`src/rtl/bus_rr_sched.sv`:
```
// bus_rr_sched: round-robin scheduler sharing one packet bus between drvrs source FIFOs.
// A granted source is popped, its destination ID decoded from the top byte, and the
// packet is pushed to the destination FIFO (or every FIFO for broadcast) once all
// targeted FIFOs have room.
// Build option: define BUS_RR_SCHED_BCAST_SELF_EN to include the source in its own broadcast.

module bus_rr_sched #(
    parameter int         drvrs     = 4,
    parameter int         pckg_sz   = 16,
    parameter logic [7:0] broadcast = 8'hFF
) (
    input  logic                     clk,
    input  logic                     reset,
    input  logic [drvrs-1:0]         pndng,
    input  logic [drvrs*pckg_sz-1:0] D_pop,
    output logic [drvrs-1:0]         pop,
    input  logic [drvrs-1:0]         full,
    output logic [drvrs-1:0]         push,
    output logic [pckg_sz-1:0]       D_push,
    output logic [3:0]               grant_id,
    output logic                     busy,
    output logic [15:0]              drop_cnt
);

    localparam int         IW       = (drvrs > 1) ? $clog2(drvrs) : 1;
    localparam logic [7:0] DRVRS_ID = 8'(drvrs);
    localparam logic [3:0] LAST_ID  = 4'(drvrs - 1);

    typedef enum logic [1:0] {
        IDLE,
        POP,
        DELIVER
    } state_t;

    state_t             state;
    state_t             state_nx;
    logic [pckg_sz-1:0] pkt;
    logic [pckg_sz-1:0] pkt_nx;
    logic [drvrs-1:0]   targets;
    logic [drvrs-1:0]   targets_nx;
    logic [drvrs-1:0]   pop_nx;
    logic [drvrs-1:0]   push_nx;
    logic [pckg_sz-1:0] d_push_nx;
    logic [3:0]         grant_nx;
    logic               busy_nx;
    logic [15:0]        drop_nx;
    logic [pckg_sz-1:0] head [drvrs];
    logic [IW-1:0]      cand;
    logic [IW-1:0]      g_sel;
    logic               found;
    logic [7:0]         id;
    logic [drvrs-1:0]   self_mask;

    // Split the flattened head-packet bus into one word per source.
    for (genvar i = 0; i < drvrs; i++) begin : g_head
        assign head[i] = D_pop[i*pckg_sz +: pckg_sz];
    end

    // Next-state and next-output logic; every registered output is computed here.
    always_comb begin
        state_nx   = state;
        pop_nx     = '0;
        push_nx    = '0;
        d_push_nx  = D_push;
        grant_nx   = grant_id;
        drop_nx    = drop_cnt;
        pkt_nx     = pkt;
        targets_nx = targets;
        found      = 1'b0;
        cand       = '0;
        g_sel      = '0;
        id         = pkt[pckg_sz-1 -: 8];
        self_mask  = '0;

        case (state)
            IDLE: begin
                for (int k = 1; k <= drvrs; k++) begin
                    cand = IW'((int'(grant_id) + k) % drvrs);
                    if (!found && pndng[cand]) begin
                        found = 1'b1;
                        g_sel = cand;
                    end
                end
                if (found) begin
                    pop_nx[g_sel] = 1'b1;
                    grant_nx      = 4'(g_sel);
                    pkt_nx        = head[g_sel];
                    state_nx      = POP;
                end
            end

            POP: begin
                if (id == broadcast) begin
`ifdef BUS_RR_SCHED_BCAST_SELF_EN
                    self_mask = '0;
`else
                    self_mask[grant_id[IW-1:0]] = 1'b1;
`endif
                    targets_nx = ~self_mask;
                    state_nx   = DELIVER;
                end else if (id < DRVRS_ID) begin
                    targets_nx               = '0;
                    targets_nx[id[IW-1:0]]   = 1'b1;
                    state_nx                 = DELIVER;
                end else begin
                    if (drop_cnt != 16'hFFFF) begin
                        drop_nx = drop_cnt + 16'd1;
                    end
                    state_nx = IDLE;
                end
            end

            DELIVER: begin
                if ((targets & full) == '0) begin
                    push_nx   = targets;
                    d_push_nx = pkt;
                    state_nx  = IDLE;
                end
            end

            default: state_nx = IDLE;
        endcase

        busy_nx = (state_nx != IDLE);
    end

    // State and registered-output flops, cleared asynchronously.
    always_ff @(posedge clk or posedge reset) begin
        if (reset) begin
            state    <= IDLE;
            pop      <= '0;
            push     <= '0;
            D_push   <= '0;
            grant_id <= LAST_ID;
            busy     <= 1'b0;
            drop_cnt <= '0;
            pkt      <= '0;
            targets  <= '0;
        end else begin
            state    <= state_nx;
            pop      <= pop_nx;
            push     <= push_nx;
            D_push   <= d_push_nx;
            grant_id <= grant_nx;
            busy     <= busy_nx;
            drop_cnt <= drop_nx;
            pkt      <= pkt_nx;
            targets  <= targets_nx;
        end
    end

endmodule

```
`config.mk`:
```
export PLATFORM = ihp-sg13g2
export DESIGN_NAME = bus_rr_sched
export DESIGN_NICKNAME = d
export VERILOG_FILES = /design/src/rtl/bus_rr_sched.sv
export SDC_FILE = /design/constraint.sdc
export NUM_CORES = 1
export LEC_CHECK = 0
export BUFFER_PORTS_ARGS = -buffer_cell sg13g2_buf_2
export CORE_MARGIN = 20
export CORE_UTILIZATION = 57
export CTS_BUF_LIST = sg13g2_buf_2 sg13g2_buf_4 sg13g2_buf_8
export CTS_CLUSTER_DIAMETER = 40
export DETAILED_ROUTE_END_ITERATION = 10
export HOLD_SLACK_MARGIN = 0.02
export PLACE_DENSITY = 0.93
export SETUP_SLACK_MARGIN = 0.3
export SLEW_MARGIN = 0
export SYNTH_ARGS = -nofsm -noshare
export SYNTH_HDL_FRONTEND = slang
export SYNTH_SLANG_ARGS = --single-unit
```
`constraint.sdc`:
```
create_clock -name clk -period 3.26 [get_ports clk]
set_input_delay 0.163 -clock clk [delete_from_list [all_inputs] [get_ports clk]]
set_output_delay 0.163 -clock clk [all_outputs]
set_load 0.01 [all_outputs]
```
==> run summary, run 1 <==
outcome: complete, but fails checks
violated checks: fanout limit
H-Tree Level Count: 4
clock share of power: 20.5%
Hold Path Class: primary input to flop
largest net degree at the start of global routing: 17
Sink Count: 65
CP max-delay cell: a221oi_1
Tap Count: 0
CP delay by family, top: compound AO/OA/AOI/OAI gates
wire length per cell: 30.5 um
root buffer cell: buf_4
Setup Buffers After CTS: 0
Netlist cell types: 31
max frequency: 600 MHz
maximum clock path buffer count: 2
Post-Syn Instances: 319
register area share after synthesis: 54.5%
initial antenna violation count: 0
Sw Share: 27.4%
Worst Setup Path Type: flop to flop
drt pass-1 iters: 5
final hold slack: 0.0353 ns
Worst EP required: 3.45 ns
DIE AREA: 20000 um^2
Crit path largest cell delay: 0.31 ns
P&R area growth vs syn: 31.0%
crit path DAT: 1.85 ns
Setup violations, final: 0
share of total power in sequential cells: 53.3%
die width: 141 um
final net count: 553
most frequent cells in the layout: buf_2 (116), dfrbpq_1 (65), inv_1 (43)
Max VDD drop: 3.95 mV
CTS tree: built
number of global-route vias before repair: 3127
DRT antenna net count: 0
Slew @ Worst Pin: 0.316 ns
top_reg_cell synth: dfrbpq_1
setup TNS: 0 ns
max-fanout violation count: 1
LEAKAGE: 201 nW
Die Ht: 141 um
# diodes: 0
RSZ-0062 raised after global routing: no
Max Cap Violations: 0
Mean Syn Cell Area: 18.3 um^2
fraction of layout cells with a size suffix above 1: 29.1%
net switching power: 0.827 mW
Mapped Area: 5840 um^2
Max Fanout on Critical Path: 7
I/O pins: 119
fin crit share: 51.1%
Initial DRC Count: 326
Vias: 3130
commonest non-fill, non-tap cell in the layout: buf_2
gpl congestion: 0.641
Worst Path Buf+Inv: 2
CP Cell Sequence: a21oi_1, a221oi_1, nand2b_1, buf_1, buf_1, a21oi_1, a221oi_1
FP Rows: 26
Num CTS Buffers: 17
Comb power frac: 26.2%
Routed WL: 15.0 mm
initial core utilization: 59.0%
core box area: 9910 um^2
clock slew at reported path FFs: 0.03 ns
Vias/cell: 6.36
final clock skew: 0.00713 ns
endpoints failing hold: 0
post-synthesis register bit count: 65
Total GRT Usage: 10.5%
count of input and output buffers: 116
first-pass GRT wire length: 22.2 mm
HPWL after DPL: 10.8 mm
placed cell area: 6940 um^2
clock latency on the worst-skew pair: 0.34 ns
total grt overflow: 0
cell area after layout: 7650 um^2
crit path launch type: flop
pwr dens: 394 nW/um^2
post-route DRC violation count: 0
Yosys warning total: 1
Slew Limit Fails: 0
CP endpoint kind: flop
P_int: 2.19 mW
Tmin final: 1.67 ns
Slew headroom: 87.4%
cell families after synthesis:
family | Yosys count | synth area share, %
buf+inv | 50 | 5.90
mux | 18 | 5.59
compound gates | 69 | 14.2
flops | 65 | 54.5
other cells | 1 | 0.124
xor+xnor | 13 | 3.23
simple gates | 103 | 16.5
timing repair:
action	CTS	global route
hold endpoints to repair	14	1
gates resized for setup	0	0
hold buffers	14	1
cell type report:
class | instances | area [um^2]
Sequential cell | 65 | 3180
Multi-Input combinational cell | 203 | 2310
Fill cell | 399 | 2250
Timing Repair Buffer | 162 | 1520
Clock buffer | 17 | 392
Inverter | 28 | 152
Clock inverter | 15 | 81.6
Tie cell | 2 | 14.5
path summary, 6_finish.rpt:
| path | from | endpoint | slack (ns) | depth (start not counted) |
|---|---|---|---|---|
| setup / recovery | grant_id[0]$_DFFE_PP1P_ | pkt[7]$_DFFE_PP0P_ | 1.59 | 7 |
| hold / removal | D_pop[19] | pkt[3]$_DFFE_PP0P_ | 0.04 | 3 |
| setup reg to reg | grant_id[0]$_DFFE_PP1P_ | pkt[7]$_DFFE_PP0P_ | 1.59 | 7 |
| hold reg to reg | targets[3]$_DFFE_PP0P_ | push[3]$_DFF_PP0_ | 0.29 | 1 |
| max in group asynchronous | reset | D_push[8]$_DFFE_PP0P_ | 2.37 | 5 |
| min in group asynchronous | reset | drop_cnt[15]$_DFFE_PP0P_ | 0.16 | 2 |
metal layers:
layer / routed length (um) / global-route usage, % / vias to the layer above
Metal1: - / - / 1514
Metal5: 4 / 0 / -
Metal4: 929 / 0.760 / 2
Metal3: 6560 / 15.8 / 151
Metal2: 7510 / 26.8 / 1463
power by group through the flow:
stage	Sequential, mW	Clock, mW	Combinational (mW)
after detailed placement	1.62	0	0.740
after floorplan	1.60	0	0.469
after global routing	1.63	0.659	0.863
after CTS	1.61	0.623	0.760
after global placement	1.60	0	0.711
final	1.61	0.618	0.789
registers in the layout, summed over array words and instances, names as in the netlist:
signal and cells:
targets 4, drop_cnt 16, pkt 16, busy 1
push 4, grant_id 2, pop 4, state 2
D_push 16
cell usage after synthesis (all sizes together) (3+ instances only):
cell / n / area (um^2)
a21oi: 21 / 191
a221oi: 34 / 494
a22oi: 5 / 54.2
and2: 27 / 245
buf: 22 / 192
dfrbpq: 65 / 3180
inv: 28 / 152
mux2: 18 / 327
nand2: 25 / 181
nand2b: 5 / 45.4
nand3: 6 / 54.4
nor2: 13 / 105
nor2b: 3 / 27.2
nor3: 6 / 98.0
nor4: 7 / 76.2
o21ai: 7 / 63.5
or2: 3 / 29.0
xnor2: 6 / 87.1
xor2: 7 / 102
worst register-to-register path: cells and delay by family (launching register included):
kind | cells | stage delay (ns)
flops | 1 | 0.27
buf+inv | 2 | 0.38
simple gates | 1 | 0.22
compound gates | 4 | 0.66
metrics by stage:
step	utilization [%]	worst slack [ns]	total power [mW]	cells
final	77.3	1.59	3.01	492
after global routing	77.3	1.54	3.15	492
after CTS	77.1	1.68	2.99	491
after detailed placement	70.0	1.67	2.36	445
after global placement	70.0	1.76	2.31	445
after floorplan	-	1.75	2.07	320
Note: power is estimated with default switching activity, not from simulation.
==> inputs of run 2 (changes only) <==
--- a/config.mk
+++ b/config.mk
@@ -7,12 +7,12 @@
 export LEC_CHECK = 0
 export BUFFER_PORTS_ARGS = -buffer_cell sg13g2_buf_2
 export CORE_MARGIN = 20
-export CORE_UTILIZATION = 57
+export CORE_UTILIZATION = 47
 export CTS_BUF_LIST = sg13g2_buf_2 sg13g2_buf_4 sg13g2_buf_8
 export CTS_CLUSTER_DIAMETER = 40
 export DETAILED_ROUTE_END_ITERATION = 10
 export HOLD_SLACK_MARGIN = 0.02
-export PLACE_DENSITY = 0.93
+export PLACE_DENSITY = 0.82
 export SETUP_SLACK_MARGIN = 0.3
 export SLEW_MARGIN = 0
 export SYNTH_ARGS = -nofsm -noshare
==> constraint.sdc (replaced) <==
create_clock -name clk -period 1.4 [get_ports clk]
set_input_delay 0.07 -clock clk [delete_from_list [all_inputs] [get_ports clk]]
set_output_delay 0.07 -clock clk [all_outputs]
set_load 0.01 [all_outputs]
==> run 2 against run 1 <==
Net effect: the run still ends with fanout limit unresolved; critical endpoint is now pkt[12]$_DFFE_PP0P_; worst hold slack lost 0.0069 ns; global-route usage shrank 0.17 points; clock-buffer cell count is the same; sequential share of layout area shrank 6.3 points; clock skew shrank 0.0011 ns; non-clock buffer count grew 109; setup slack lost 1.5 ns; via count grew 22%; die area grew 15%; fmax grew 25%; critical path type unchanged.
==> run summary, run 2 (same netlist as run 1, synthesis figures left out) <==
Slew headroom: 90.8% (+3.4 points)
core box area: 11700 um^2 (+18%)
clock latency on the worst-skew pair: 0.34 ns (about the same)
CTS tree: built
violated checks: fanout limit
commonest non-fill, non-tap cell in the layout: buf_2
count of input and output buffers: 116 (unchanged)
# diodes: 0 (unchanged)
Max VDD drop: 12.5 mV (+220%)
die width: 152 um (+7.3%)
Worst EP required: 1.60 ns (-1.85 ns)
largest net degree at the start of global routing: 17 (unchanged)
gpl congestion: 0.622 (-3.0%)
Max Cap Violations: 0 (unchanged)
Setup violations, final: 0 (unchanged)
FP Rows: 28 (+7.7%)
Sw Share: 28.4% (+1.0 points)
Tmin final: 1.33 ns (-0.337 ns)
Max Fanout on Critical Path: 8 (+1)
Slew Limit Fails: 0 (unchanged)
initial antenna violation count: 0 (unchanged)
max frequency: 752 MHz (+25%)
FILL cells: 425 (+6.5%)
first-pass GRT wire length: 26.1 mm (+18%)
placed cell area: 7090 um^2 (+2.2%)
final net count: 662 (+20%)
Slew @ Worst Pin: 0.231 ns (-0.0848 ns)
Vias/cell: 6.36 (about the same)
RSZ-0062 raised after global routing: yes
Routed WL: 18.8 mm (+25%)
Tap Count: 0 (unchanged)
most frequent cells in the layout: buf_2 (132), buf_1 (74), dlygate4sd3_1 (50)
cell area after layout: 9130 um^2 (+19%)
Comb power frac: 34.3% (+8.1 points)
Worst Setup Path Type: flop to flop
largest registers: D_push: 16 flops, drop_cnt: 16 flops, pkt: 16 flops
Sink Count: 65 (unchanged)
LEAKAGE: 257 nW (+28%)
initial core utilization: 49.8% (-9.2 points)
I/O pins: 119 (unchanged)
root buffer cell: buf_4
pwr dens: 876 nW/um^2 (+120%)
wire length per cell: 31.3 um (+2.6%)
Total GRT Usage: 10.3% (-0.17 points)
clock slew at reported path FFs: 0.04 ns (about the same)
Die Ht: 152 um (+7.3%)
fraction of layout cells with a size suffix above 1: 35.4% (+6.4 points)
fin crit share: 95.0% (+44 points)
Final Non-Filler Cells: 601 (+22%)
number of global-route vias before repair: 3518 (+13%)
endpoints failing hold: 0 (unchanged)
Initial DRC Count: 433 (+33%)
CP endpoint kind: flop
P&R area growth vs syn: 56.3%
max-fanout violation count: 1 (unchanged)
net switching power: 2.28 mW (+180%)
P_int: 5.73 mW (+160%)
share of total power in sequential cells: 47.2% (-6.1 points)
HPWL after DPL: 11.1 mm (+2.0%)
maximum clock path buffer count: 2 (unchanged)
final clock skew: 0.00601 ns (-0.00111 ns)
drt pass-1 iters: 5 (unchanged)
crit path DAT: 1.53 ns (-0.32 ns)
DIE AREA: 23000 um^2 (+15%)
placed insts: 459 (+3.1%)
setup TNS: 0 ns (unchanged)
Hold Path Class: primary input to flop
outcome: complete, but fails checks
Num CTS Buffers: 17 (unchanged)
total grt overflow: 0 (unchanged)
clock share of power: 18.5% (-2.0 points)
crit path launch type: flop
DRT antenna net count: 0 (unchanged)
H-Tree Level Count: 4 (unchanged)
Vias: 3820 (+22%)
post-route DRC violation count: 0 (unchanged)
## run 2: changes by cell type in the layout (fill, tap and decap cells not counted), sizes merged
| cell | change |
|---|---|
| buf | +74 |
| dlygate4sd3 | +35 |
## run 2: final cells by class
cell class / instances / area (um^2) / area share, %
Tie cell: 2 / 14.5 / 0.159
Clock buffer: 17 / 392 / 4.29
Multi-Input combinational cell: 203 / 2390 / 26.1
Inverter: 28 / 154 / 1.69
Sequential cell: 65 / 3230 / 35.3
Timing Repair Buffer: 271 / 2880 / 31.5
Clock inverter: 15 / 81.6 / 0.894
## run 2: power groups by stage
stage / Sequential, mW / Clock (mW) / Combinational, mW
detailed placement: 3.77 / 0 / 1.82
finish: 3.78 / 1.48 / 2.75
CTS: 3.76 / 1.48 / 2.29
global route: 3.82 / 1.58 / 2.93
global placement: 3.75 / 0 / 1.77
floorplan: 3.74 / 0 / 1.10
## run 2: repair_timing
action                     4_1_cts  5_1_grt
hold endpoints to repair        20        0
resized for setup               49       18
setup endpoints to repair       47       40
hold buffers                    50        0
setup buffers                   30       30
pin swaps                       29       14
## run 2: per-layer routing
metal | vias up | global-route usage [%] | routed length [um]
Metal5 | - | 0 | 1
Metal4 | 2 | 1.13 | 1920
Metal3 | 285 | 14.5 | 7550
Metal2 | 1801 | 27.2 | 9320
Metal1 | 1732 | - | -
## run 2: worst paths after layout
path	start	end	slack (ns)	cells after the start
min	D_pop[33]	pkt[1]$_DFFE_PP0P_	0.03	4
min in group asynchronous	reset	push[1]$_DFF_PP0_	0.36	3
min reg2reg	drop_cnt[9]$_DFFE_PP0P_	drop_cnt[9]$_DFFE_PP0P_	0.28	1
max in group asynchronous	reset	D_push[2]$_DFFE_PP0P_	0.58	5
max reg2reg	grant_id[0]$_DFFE_PP1P_	pkt[12]$_DFFE_PP0P_	0.07	8
max	grant_id[0]$_DFFE_PP1P_	pkt[12]$_DFFE_PP0P_	0.07	8
## run 2: through the flow
step	hold slack, ns	power (mW)	setup WS [ns]	utilization (%)
after floorplan	0.179	4.85	0.182	-
after global placement	0.246	5.52	0.155	60.3
final	0.0284	8.00	0.0704	77.8
after CTS	0.0223	7.53	0.243	75.1
after global routing	0.0186	8.32	0.0532	77.8
after detailed placement	0.253	5.59	0.102	60.4
## run 2: critical path, stage by stage (launching register included)
cell and delay [ns]:
dfrbpq_2 0.21, and2_1 0.10, o21ai_1 0.18, nand3_1 0.12
buf_4 0.12, buf_1 0.09, buf_8 0.09, a221oi_1 0.19
a221oi_1 0.09
